==> src/rtl/fir_mac_serial_if.sv <==
// Sample, coefficient-load and result signals of the serial-MAC FIR filter.
// master = sample source / coefficient writer / DAC side, slave = filter.
interface fir_mac_serial_if #(
    parameter int DATA_W = 12,
    parameter int OUT_W  = 12,
    parameter int COEF_W = 16,
    parameter int NTAPS  = 16
);
    logic                     ext_strobe;
    logic                     strobe_out;
    logic [DATA_W-1:0]        din;
    logic                     coef_we;
    logic [$clog2(NTAPS)-1:0] coef_addr;
    logic [COEF_W-1:0]        coef_wdata;
    logic                     coef_ack;
    logic [OUT_W-1:0]         dout;
    logic                     out_valid;
    logic                     busy;
    logic                     overrun;
    logic                     overrun_clr;

    modport master (
        output ext_strobe, din, coef_we, coef_addr, coef_wdata, overrun_clr,
        input  strobe_out, coef_ack, dout, out_valid, busy, overrun
    );

    modport slave (
        input  ext_strobe, din, coef_we, coef_addr, coef_wdata, overrun_clr,
        output strobe_out, coef_ack, dout, out_valid, busy, overrun
    );
endinterface

==> src/rtl/fir_mac_serial.sv <==
// Serial-MAC FIR filter: one tap product per clock, offset-binary in and out,
// runtime-loadable taps, output saturation and a sticky overrun flag.
module fir_mac_serial #(
    parameter int DATA_W         = 12,
    parameter int OUT_W          = 12,
    parameter int COEF_W         = 16,
    parameter int COEF_FRAC      = 15,
    parameter int NTAPS          = 16,
    parameter int USE_EXT_STROBE = 0,
    parameter int SAMPLE_FACTOR  = 2000
) (
    input  logic              clk,
    input  logic              rst_n,
    fir_mac_serial_if.slave   bus
);
    localparam int AW    = $clog2(NTAPS);
    localparam int XW    = DATA_W + 1;
    localparam int PW    = XW + COEF_W;
    localparam int ACC_W = XW + COEF_W + $clog2(NTAPS);

    localparam logic [1:0] S_IDLE  = 2'd0;
    localparam logic [1:0] S_MAC   = 2'd1;
    localparam logic [1:0] S_SCALE = 2'd2;

    localparam logic signed [ACC_W-1:0] Y_MAX = ACC_W'((1 << (OUT_W - 1)) - 1);
    localparam logic signed [ACC_W-1:0] Y_MIN = ~Y_MAX;

    logic strobe;

    generate
        if (USE_EXT_STROBE != 0) begin : g_ext_strobe
            assign strobe = bus.ext_strobe;
        end else begin : g_int_strobe
            localparam int DIV_W = (SAMPLE_FACTOR > 2) ? $clog2(SAMPLE_FACTOR) : 1;
            logic [DIV_W-1:0] div_reg;
            logic             strobe_reg;

            always_ff @(posedge clk or negedge rst_n) begin
                if (!rst_n) begin
                    div_reg    <= '0;
                    strobe_reg <= 1'b0;
                end else if (div_reg == DIV_W'(SAMPLE_FACTOR - 1)) begin
                    div_reg    <= '0;
                    strobe_reg <= 1'b1;
                end else begin
                    div_reg    <= div_reg + 1'b1;
                    strobe_reg <= 1'b0;
                end
            end

            assign strobe = strobe_reg;
        end
    endgenerate

    assign bus.strobe_out = strobe;

    // History and taps must clear on reset, so they live in flops rather than RAM.
    logic signed [XW-1:0]     hist_reg [NTAPS];
    logic signed [COEF_W-1:0] coef_reg [NTAPS];

    logic [1:0]              state_reg;
    logic [AW-1:0]           ptr_reg;
    logic [AW-1:0]           k_reg;
    logic signed [ACC_W-1:0] acc_reg;
    logic [OUT_W-1:0]        dout_reg;
    logic                    out_valid_reg;
    logic                    overrun_reg;
    logic                    coef_ack_reg;

    logic                    busy;
    logic [AW-1:0]           ptr_next;
    logic [AW-1:0]           rd_idx;
    logic signed [XW-1:0]    x_new;
    logic signed [PW-1:0]    prod;
    logic signed [ACC_W-1:0] prod_ext;
    logic signed [ACC_W-1:0] y_full;
    logic [OUT_W-1:0]        y_sat;
    logic [OUT_W-1:0]        dout_next;

    // The out_valid cycle still counts as busy so a strobe there is dropped.
    assign busy     = (state_reg != S_IDLE) || out_valid_reg;
    assign ptr_next = (ptr_reg == AW'(NTAPS - 1)) ? '0 : ptr_reg + 1'b1;
    assign x_new    = $signed({1'b0, bus.din}) - $signed({2'b01, {(DATA_W-1){1'b0}}});

    always_comb begin
        rd_idx = ptr_reg - k_reg;
        if (ptr_reg < k_reg) begin
            rd_idx = AW'(NTAPS) + ptr_reg - k_reg;
        end
    end

    assign prod     = hist_reg[rd_idx] * coef_reg[k_reg];
    assign prod_ext = {{(ACC_W-PW){prod[PW-1]}}, prod};
    assign y_full   = acc_reg >>> COEF_FRAC;

    always_comb begin
        y_sat = y_full[OUT_W-1:0];
        if (y_full > Y_MAX) begin
            y_sat = Y_MAX[OUT_W-1:0];
        end else if (y_full < Y_MIN) begin
            y_sat = Y_MIN[OUT_W-1:0];
        end
    end

    // Two's complement to offset binary is an MSB flip.
    assign dout_next = {~y_sat[OUT_W-1], y_sat[OUT_W-2:0]};

    always_ff @(posedge clk or negedge rst_n) begin
        if (!rst_n) begin
            state_reg     <= S_IDLE;
            ptr_reg       <= '0;
            k_reg         <= '0;
            acc_reg       <= '0;
            dout_reg      <= {1'b1, {(OUT_W-1){1'b0}}};
            out_valid_reg <= 1'b0;
            overrun_reg   <= 1'b0;
            coef_ack_reg  <= 1'b0;
            for (int i = 0; i < NTAPS; i++) begin
                hist_reg[i] <= '0;
                coef_reg[i] <= '0;
            end
        end else begin
            out_valid_reg <= 1'b0;
            coef_ack_reg  <= 1'b0;

            if (strobe && busy) begin
                overrun_reg <= 1'b1;
            end else if (bus.overrun_clr) begin
                overrun_reg <= 1'b0;
            end

            case (state_reg)
                S_IDLE: begin
                    if (strobe && !out_valid_reg) begin
                        hist_reg[ptr_next] <= x_new;
                        ptr_reg            <= ptr_next;
                        acc_reg            <= '0;
                        k_reg              <= '0;
                        state_reg          <= S_MAC;
                    end else if (bus.coef_we && !strobe &&
                                 (int'(bus.coef_addr) < NTAPS)) begin
                        coef_reg[bus.coef_addr] <= $signed(bus.coef_wdata);
                        coef_ack_reg            <= 1'b1;
                    end
                end
                S_MAC: begin
                    acc_reg <= acc_reg + prod_ext;
                    if (k_reg == AW'(NTAPS - 1)) begin
                        state_reg <= S_SCALE;
                    end else begin
                        k_reg <= k_reg + 1'b1;
                    end
                end
                S_SCALE: begin
                    dout_reg      <= dout_next;
                    out_valid_reg <= 1'b1;
                    state_reg     <= S_IDLE;
                end
                default: state_reg <= S_IDLE;
            endcase
        end
    end

    assign bus.dout      = dout_reg;
    assign bus.out_valid = out_valid_reg;
    assign bus.busy      = busy;
    assign bus.overrun   = overrun_reg;
    assign bus.coef_ack  = coef_ack_reg;
endmodule

==> src/flat_wrapper.sv <==
// flat-port wrapper written by rule: the top's interface ports become plain ports
module fir_mac_serial_flat 
#(
    parameter int DATA_W         = 12,
    parameter int OUT_W          = 12,
    parameter int COEF_W         = 16,
    parameter int COEF_FRAC      = 15,
    parameter int NTAPS          = 16,
    parameter int USE_EXT_STROBE = 0,
    parameter int SAMPLE_FACTOR  = 2000
)
  (clk, rst_n, bus_ext_strobe, bus_din, bus_coef_we, bus_coef_addr, bus_coef_wdata, bus_overrun_clr, bus_strobe_out, bus_coef_ack, bus_dout, bus_out_valid, bus_busy, bus_overrun);
  fir_mac_serial_if #(.DATA_W(DATA_W), .OUT_W(OUT_W), .COEF_W(COEF_W), .NTAPS(NTAPS)) bus_i ();
  input  logic clk;
  input  logic rst_n;
  input wire logic [$bits(bus_i.ext_strobe)-1:0] bus_ext_strobe;
  input wire logic [$bits(bus_i.din)-1:0] bus_din;
  input wire logic [$bits(bus_i.coef_we)-1:0] bus_coef_we;
  input wire logic [$bits(bus_i.coef_addr)-1:0] bus_coef_addr;
  input wire logic [$bits(bus_i.coef_wdata)-1:0] bus_coef_wdata;
  input wire logic [$bits(bus_i.overrun_clr)-1:0] bus_overrun_clr;
  output wire logic [$bits(bus_i.strobe_out)-1:0] bus_strobe_out;
  output wire logic [$bits(bus_i.coef_ack)-1:0] bus_coef_ack;
  output wire logic [$bits(bus_i.dout)-1:0] bus_dout;
  output wire logic [$bits(bus_i.out_valid)-1:0] bus_out_valid;
  output wire logic [$bits(bus_i.busy)-1:0] bus_busy;
  output wire logic [$bits(bus_i.overrun)-1:0] bus_overrun;
  assign bus_i.ext_strobe = bus_ext_strobe;
  assign bus_i.din = bus_din;
  assign bus_i.coef_we = bus_coef_we;
  assign bus_i.coef_addr = bus_coef_addr;
  assign bus_i.coef_wdata = bus_coef_wdata;
  assign bus_i.overrun_clr = bus_overrun_clr;
  assign bus_strobe_out = bus_i.strobe_out;
  assign bus_coef_ack = bus_i.coef_ack;
  assign bus_dout = bus_i.dout;
  assign bus_out_valid = bus_i.out_valid;
  assign bus_busy = bus_i.busy;
  assign bus_overrun = bus_i.overrun;
  fir_mac_serial #(.DATA_W(DATA_W), .OUT_W(OUT_W), .COEF_W(COEF_W), .COEF_FRAC(COEF_FRAC), .NTAPS(NTAPS), .USE_EXT_STROBE(USE_EXT_STROBE), .SAMPLE_FACTOR(SAMPLE_FACTOR)) u_core (.clk(clk), .rst_n(rst_n), .bus(bus_i));
endmodule
==> config.mk <==
export PLATFORM = ihp-sg13g2
export DESIGN_NAME = fir_mac_serial_flat
export DESIGN_NICKNAME = d
export VERILOG_FILES = /design/src/rtl/fir_mac_serial_if.sv /design/src/rtl/fir_mac_serial.sv /design/src/flat_wrapper.sv
export SDC_FILE = /design/constraint.sdc
export NUM_CORES = 1
export LEC_CHECK = 0
export BUFFER_PORTS_ARGS = -buffer_cell sg13g2_buf_2
export CAP_MARGIN = 20
export CORE_ASPECT_RATIO = 0.9
export CORE_UTILIZATION = 35
export CTS_CLUSTER_DIAMETER = 120
export CTS_CLUSTER_SIZE = 4
export DETAILED_ROUTE_END_ITERATION = 10
export PLACE_DENSITY = 0.54
export SLEW_MARGIN = 10
export SYNTH_ARGS = -nofsm -noshare
export SYNTH_HDL_FRONTEND = slang
export SYNTH_SLANG_ARGS = --single-unit
export TNS_END_PERCENT = 30
==> constraint.sdc <==
create_clock -name clk -period 5.1 [get_ports clk]
set_input_delay 1.02 -clock clk [delete_from_list [all_inputs] [get_ports clk]]
set_output_delay 1.02 -clock clk [all_outputs]
set_load 0.05 [all_outputs]
==> results of run 1 <==
## routing by layer
layer / global-route usage / vias up / wire, um
Metal1: - / 19600 / -
Metal2: 0.213 / 17600 / 89300
Metal3: 0.158 / 825 / 83400
Metal4: 0.000385 / 8 / 5510
Metal5: 0 / - / 36
## timing repair
action	4_1_cts	5_1_grt
setup buffers	54	78
hold buffers	0	0
pin swaps	60	111
resized for setup	42	57
setup endpoints to repair	11	11
## cell usage after synthesis (all sizes together)
cell / n
buf: 603
dfrbpq: 518
mux2: 492
nand2: 391
o21ai: 379
xnor2: 369
nor2: 337
a21oi: 268
a22oi: 146
nor3: 123
mux4: 111
xor2: 107
nand2b: 103
and2: 101
nand3: 94
inv: 91
a21o: 86
a221oi: 75
nand4: 69
or2: 66
nor2b: 45
or3: 37
nor4: 32
nand3b: 26
and3: 21
and4: 21
or4: 17
## stage by stage
stage	util	setup TNS, ns
2_1_floorplan	-	0
3_3_place_gp	0.390	-1.41
3_5_place_dp	0.390	-2.14
4_1_cts	0.433	0
5_1_grt	0.437	-2.54
6_report	0.437	-0.170
## cells by family after synthesis
logic type / synth area share
and+or+nand+nor: 0.172
AOI/OAI and AO/OA: 0.129
buffers and inverters: 0.0911
muxes: 0.176
DFF: 0.339
xor gates and xnor gates: 0.0923
## critical path: cells and delay by family, from the launching register on
family                 cells  cell delay [ns]
AND/OR/NAND/NOR            5             0.74
multiplexers               1             0.23
AO/OA/AOI/OAI              7             0.92
flip-flops                 1             0.22
buffers and inverters     25             2.05
XOR/XNOR                   7             0.89
## cell type report
| class | instances | area (um^2) | share of cell area |
|---|---|---|---|
| multi-input combinational | 3516 | 42900 | 0.464 |
| sequential | 518 | 25400 | 0.274 |
| timing repair buffer | 1731 | 15400 | 0.166 |
| clock buffer | 183 | 8300 | 0.0897 |
| inverter | 91 | 501 | 0.00541 |
| clock inverter | 4 | 25.4 | 0.000274 |
## cells in the final DEF (no fill, tap or decap), drive strengths merged
cell type,Yosys,final
nor3,123,123
inv,91,95
xnor2,369,369
nand2b,103,103
nand4,69,69
a21oi,268,268
mux2,492,492
buf,603,1914
a21o,86,86
and2,101,101
or3,37,37
o21ai,379,379
nor2,337,337
nor2b,45,45
mux4,111,111
nand2,391,391
a221oi,75,75
a22oi,146,146
and4,21,21
and3,21,21
nand3,94,94
dfrbpq,518,518
or2,66,66
or4,17,17
nand3b,26,26
nor4,32,32
xor2,107,107
## worst max-delay path by stage
stage,cells after the start,start,slack (ns),to
detailed placement,35,u_core.k_reg[0],-0.33,u_core.acc_reg[30]
global placement,34,u_core.k_reg[0],-0.24,u_core.acc_reg[31]
global route,46,u_core.k_reg[0],-0.38,u_core.acc_reg[23]
floorplan,34,u_core.k_reg[0],0.50,u_core.acc_reg[23]
CTS,34,u_core.k_reg[0],0.0003,u_core.acc_reg[31]
finish,45,u_core.k_reg[0],-0.06,u_core.acc_reg[22]
## power breakdown
| group | internal (mW) | switching (mW) |
|---|---|---|
| sequential | 6.06 | 0.168 |
| combinational | 6.60 | 6.93 |
| clock | 5.20 | 1.85 |
==> results.yml, run 1 <==
place:
  finalWeightedCongestion: 0.475
  dp_slack_ns: -0.331
  hpwl_um: 140000
  port_buffers: 52
  placed_area_um2: 82700
  dp_cells: 5727
sta:
  relSlewSlack: 0.556
  setup_viol: 5
  clock.fmax_mhz: 194
  fin_ws_ns: -0.0610
  fin_crit_sh: 1.01
  rsz0062_at_grt: "yes"
  fin_skew_ns: 0.0554
  drv_fanout: 1
  hold_viol_final: 0
  report.final.slew_viol_count: 0
  timing.hold.ws_ns: 0.274
  worst-slew-pin-transition_ns: 1.11
  fin_crit_ns: 5.16
route:
  detail-route-antenna-nets: 0
  vias: 38100
  drcViolationCount: 0
  via_per_inst: 6.30
  wl_per_cell_um: 29.5
  drt_first_pass_iters: 5
  drt_iter0_markers: 2050
  drt-total-wl_um: 178000
setup_path:
  cpPeakStageDelay_ns: 0.30
  rrSetupSlack_ns: -0.06
  timing.rr.end: "u_core.acc_reg[22]"
  critPathMaxFanout: 7
  slowest_stage: "nor2_1"
  worstPathArrival_ns: 5.47
  worst_ep_required_time_ns: 5.41
  crit_type: "reg2reg"
  worstReg2RegStart: "u_core.k_reg[0]"
  crit_path_end_kind: "register"
  cpMostUsedCell: "buf_1"
  start_kind: "register"
  r2r_cells: 45
synthesis:
  avgSynthCellArea_um2: 15.8
  synth_area_um2: 74900
  ys_types: 40
  synth_top_cell_by_area: "dfrbpq_1"
  netlist_instances: 4728
  syn-num-nets: 4765
  synth_seq_area_share: 0.339
  synthTopCellsByArea: "dfrbpq_1 (34%), mux2_1 (12%), xnor2_1 (7.2%)"
  synth_top_cell_area_share: 0.339
  yosysWarnings: 1
  ys_seq_elements: 518
clocking:
  cts_sinks: 518
  cts.clk_slew.worst_paths_ns: 0.02
  clockBufferDepth: 4
  htreeDepth: 5
  insertion_delay_ns: 0.44
  cts_tree: "done"
  numCtsBuffers: 180
  cts-root-buf: "buf_16"
global_route:
  grt_overflow_total: 0
  grt_first_pass_wirelength_um: 270000
  grt_util_all_layers: 0.0917
  antenna_found_initial: 0
  grt_max_degree: 17
  grt_pass1_vias: 38400
layout:
  final_nets: 6075
  syn_to_final_growth_pct: 23.6
  nFillCells: 12700
  drive_gt1_frac: 0.110
  design_area_um2: 92500
  final_cells: 6043
  antennaDiodeCount: 0
  largest_reg_flops: 256
floorplan:
  tap_cells: 0
  initial_utilization: 0.354
  pin_count: 54
  num_rows: 115
  core_um2: 212000
  dieArea_um2: 248000
  die_h_um: 474
  fp.dieW_um: 523
pwr:
  irDropWorstVdd_v: 0.0188
  p_total_mw: 26.8
  power.density_nw_per_um2: 290
  p_leak_nw: 8130
worst_hold_path:
  holdPathEnd: "u_core.g_int_strobe.div_reg[2]"
  min_path_type: "reg2reg"
  min_path_cells: 1
  worstHoldStart: "u_core.g_int_strobe.div_reg[2]"
run_status:
  status: "complete, but fails checks"
  violations: "fanout limit, setup timing"
flow_run:
  drv_cap: 0
Power figures use the tool's default switching activity.
==> run 2: changes to the inputs <==
--- a/config.mk
+++ b/config.mk
@@ -8,6 +8,7 @@
 export BUFFER_PORTS_ARGS = -buffer_cell sg13g2_buf_2
 export CAP_MARGIN = 20
 export CORE_ASPECT_RATIO = 0.9
+export CORE_MARGIN = 22
 export CORE_UTILIZATION = 35
 export CTS_CLUSTER_DIAMETER = 120
 export CTS_CLUSTER_SIZE = 4
==> results.yml, run 2 (synthesis results as in run 1) <==
clocking:
  clockBufferDepth: 4
  cts_tree: "done"
  insertion_delay_ns: 0.44
  cts-root-buf: "buf_16"
  htreeDepth: 5
  cts_sinks: 518
  numCtsBuffers: 180
  cts.clk_slew.worst_paths_ns: 0.02
  ctsHoldBuffers: 0
layout:
  largest_reg_flops: 256
  design_area_um2: 92300
  final_nets: 6040
  layout_commonest_cell: "buf_1"
  mostFrequentLayoutCells: "buf_1 (1291), dfrbpq_1 (515), mux2_1 (481)"
  syn_to_final_growth_pct: 23.2
  drive_gt1_frac: 0.111
  antennaDiodeCount: 0
  post-route-util: 0.436
  final_cells: 6009
sta:
  setup_viol: 4
  timing.hold.ws_ns: 0.278
  rsz0062_at_grt: "yes"
  clock.fmax_mhz: 194
  fin_crit_sh: 1.01
  fin_skew_ns: 0.0515
  fin_crit_ns: 5.16
  fin_ws_ns: -0.0556
  drv_fanout: 1
  report.final.slew_viol_count: 0
  hold_viol_final: 0
  worst-slew-pin-transition_ns: 0.991
  relSlewSlack: 0.605
floorplan:
  fp.dieW_um: 532
  tap_cells: 0
  die_h_um: 483
  initial_utilization: 0.354
  pin_count: 54
  num_rows: 115
  dieArea_um2: 257000
  core_um2: 212000
route:
  detail-route-antenna-nets: 0
  via_per_inst: 6.25
  drt-total-wl_um: 177000
  wl_metal2_um: 87900
  wl_per_cell_um: 29.4
  wl_metal4_um: 5240
  drt_first_pass_iters: 5
  metal3_length_um: 83300
  drt_iter0_markers: 1913
  vias: 37600
  drcViolationCount: 0
place:
  placed_area_um2: 82600
  port_buffers: 52
  dp_cells: 5705
  dp_slack_ns: -0.401
  finalWeightedCongestion: 0.487
  hpwl_um: 139000
setup_path:
  cpPeakStageDelay_ns: 0.25
  critPathMaxFanout: 8
  crit_path_end_kind: "register"
  crit_type: "reg2reg"
  worstPathArrival_ns: 5.45
  slowest_stage: "dfrbpq_2"
  worst_ep_required_time_ns: 5.39
  start_kind: "register"
  cpMostUsedCell: "buf_1"
pwr:
  swShare: 0.330
  irDropWorstVdd_v: 0.0166
  switchingPower_mw: 8.64
  p_leak_nw: 8120
  power.density_nw_per_um2: 284
  internal-power_mw: 17.5
  pwr-share-seq: 0.238
  clkPwrFrac: 0.269
  combPwrFrac: 0.493
run_status:
  status: "complete, but fails checks"
  violations: "fanout limit, setup timing"
global_route:
  grt_first_pass_wirelength_um: 267000
  antenna_found_initial: 1
  grt_pass1_vias: 38500
  grt_overflow_total: 0
  grt_util_all_layers: 0.0871
  grt_max_degree: 17
flow_run:
  drv_cap: 0
worst_hold_path:
  min_path_type: "reg2reg"
run 2: per-stage QoR:
step	total power, mW	TNS [ns]
6_report	26.2	-0.146
3_5_place_dp	18.7	-2.40
5_1_grt	27.9	-2.81
3_3_place_gp	18.5	-1.51
4_1_cts	26.0	-0.0396
2_1_floorplan	14.9	0
run 2: worst paths after layout:
kind,startpoint,to,slack [ns],cells after the start
max in group asynchronous,rst_n,u_core.hist_reg[150],2.83,7
hold / removal,u_core.g_int_strobe.div_reg[1],u_core.g_int_strobe.div_reg[1],0.28,1
min in group asynchronous,rst_n,u_core.coef_reg[20],1.00,2
setup reg to reg,u_core.k_reg[0],u_core.acc_reg[32],-0.06,40
setup / recovery,u_core.k_reg[0],u_core.acc_reg[32],-0.06,40
hold reg to reg,u_core.g_int_strobe.div_reg[1],u_core.g_int_strobe.div_reg[1],0.28,1
run 2: final cells by class:
class / instances / area (um^2)
Fill cell: 12800 / 120000
Multi-Input combinational cell: 3516 / 42900
Timing Repair Buffer: 1696 / 15100
Inverter: 91 / 503
Sequential cell: 518 / 25400
Clock inverter: 5 / 29.0
Clock buffer: 183 / 8300
run 2: repair_timing:
action                     in CTS  in global routing
gates resized for setup        18                 74
setup endpoints to repair      10                 13
pin swaps                      37                 91
setup buffers                  33                 84
run 2: worst max-delay path: cells and delay by family (launching register included):
| kind | cells | cell delay (ns) |
|---|---|---|
| muxes | 3 | 0.55 |
| xor gates and xnor gates | 1 | 0.13 |
| AOI/OAI and AO/OA | 11 | 1.54 |
| buffers and inverters | 18 | 1.53 |
| and+or+nand+nor | 7 | 1.02 |
| DFF | 1 | 0.25 |
run 2: layer usage:
layer	part of all wire	global-route usage	up-vias
Metal1	-	-	19500
Metal2	0.50	0.197	17200
Metal3	0.47	0.153	764
Metal4	0.030	0.00179	24
Metal5	0.0015	0.000210	-
run 2: power by group through the flow:
stage	registers, mW	clock network, mW	logic (mW)
detailed placement	6.25	0	12.5
global placement	6.25	0	12.3
global route	6.26	7.28	14.4
floorplan	6.20	0	8.65
CTS	6.23	7.06	12.7
finish	6.23	7.04	12.9
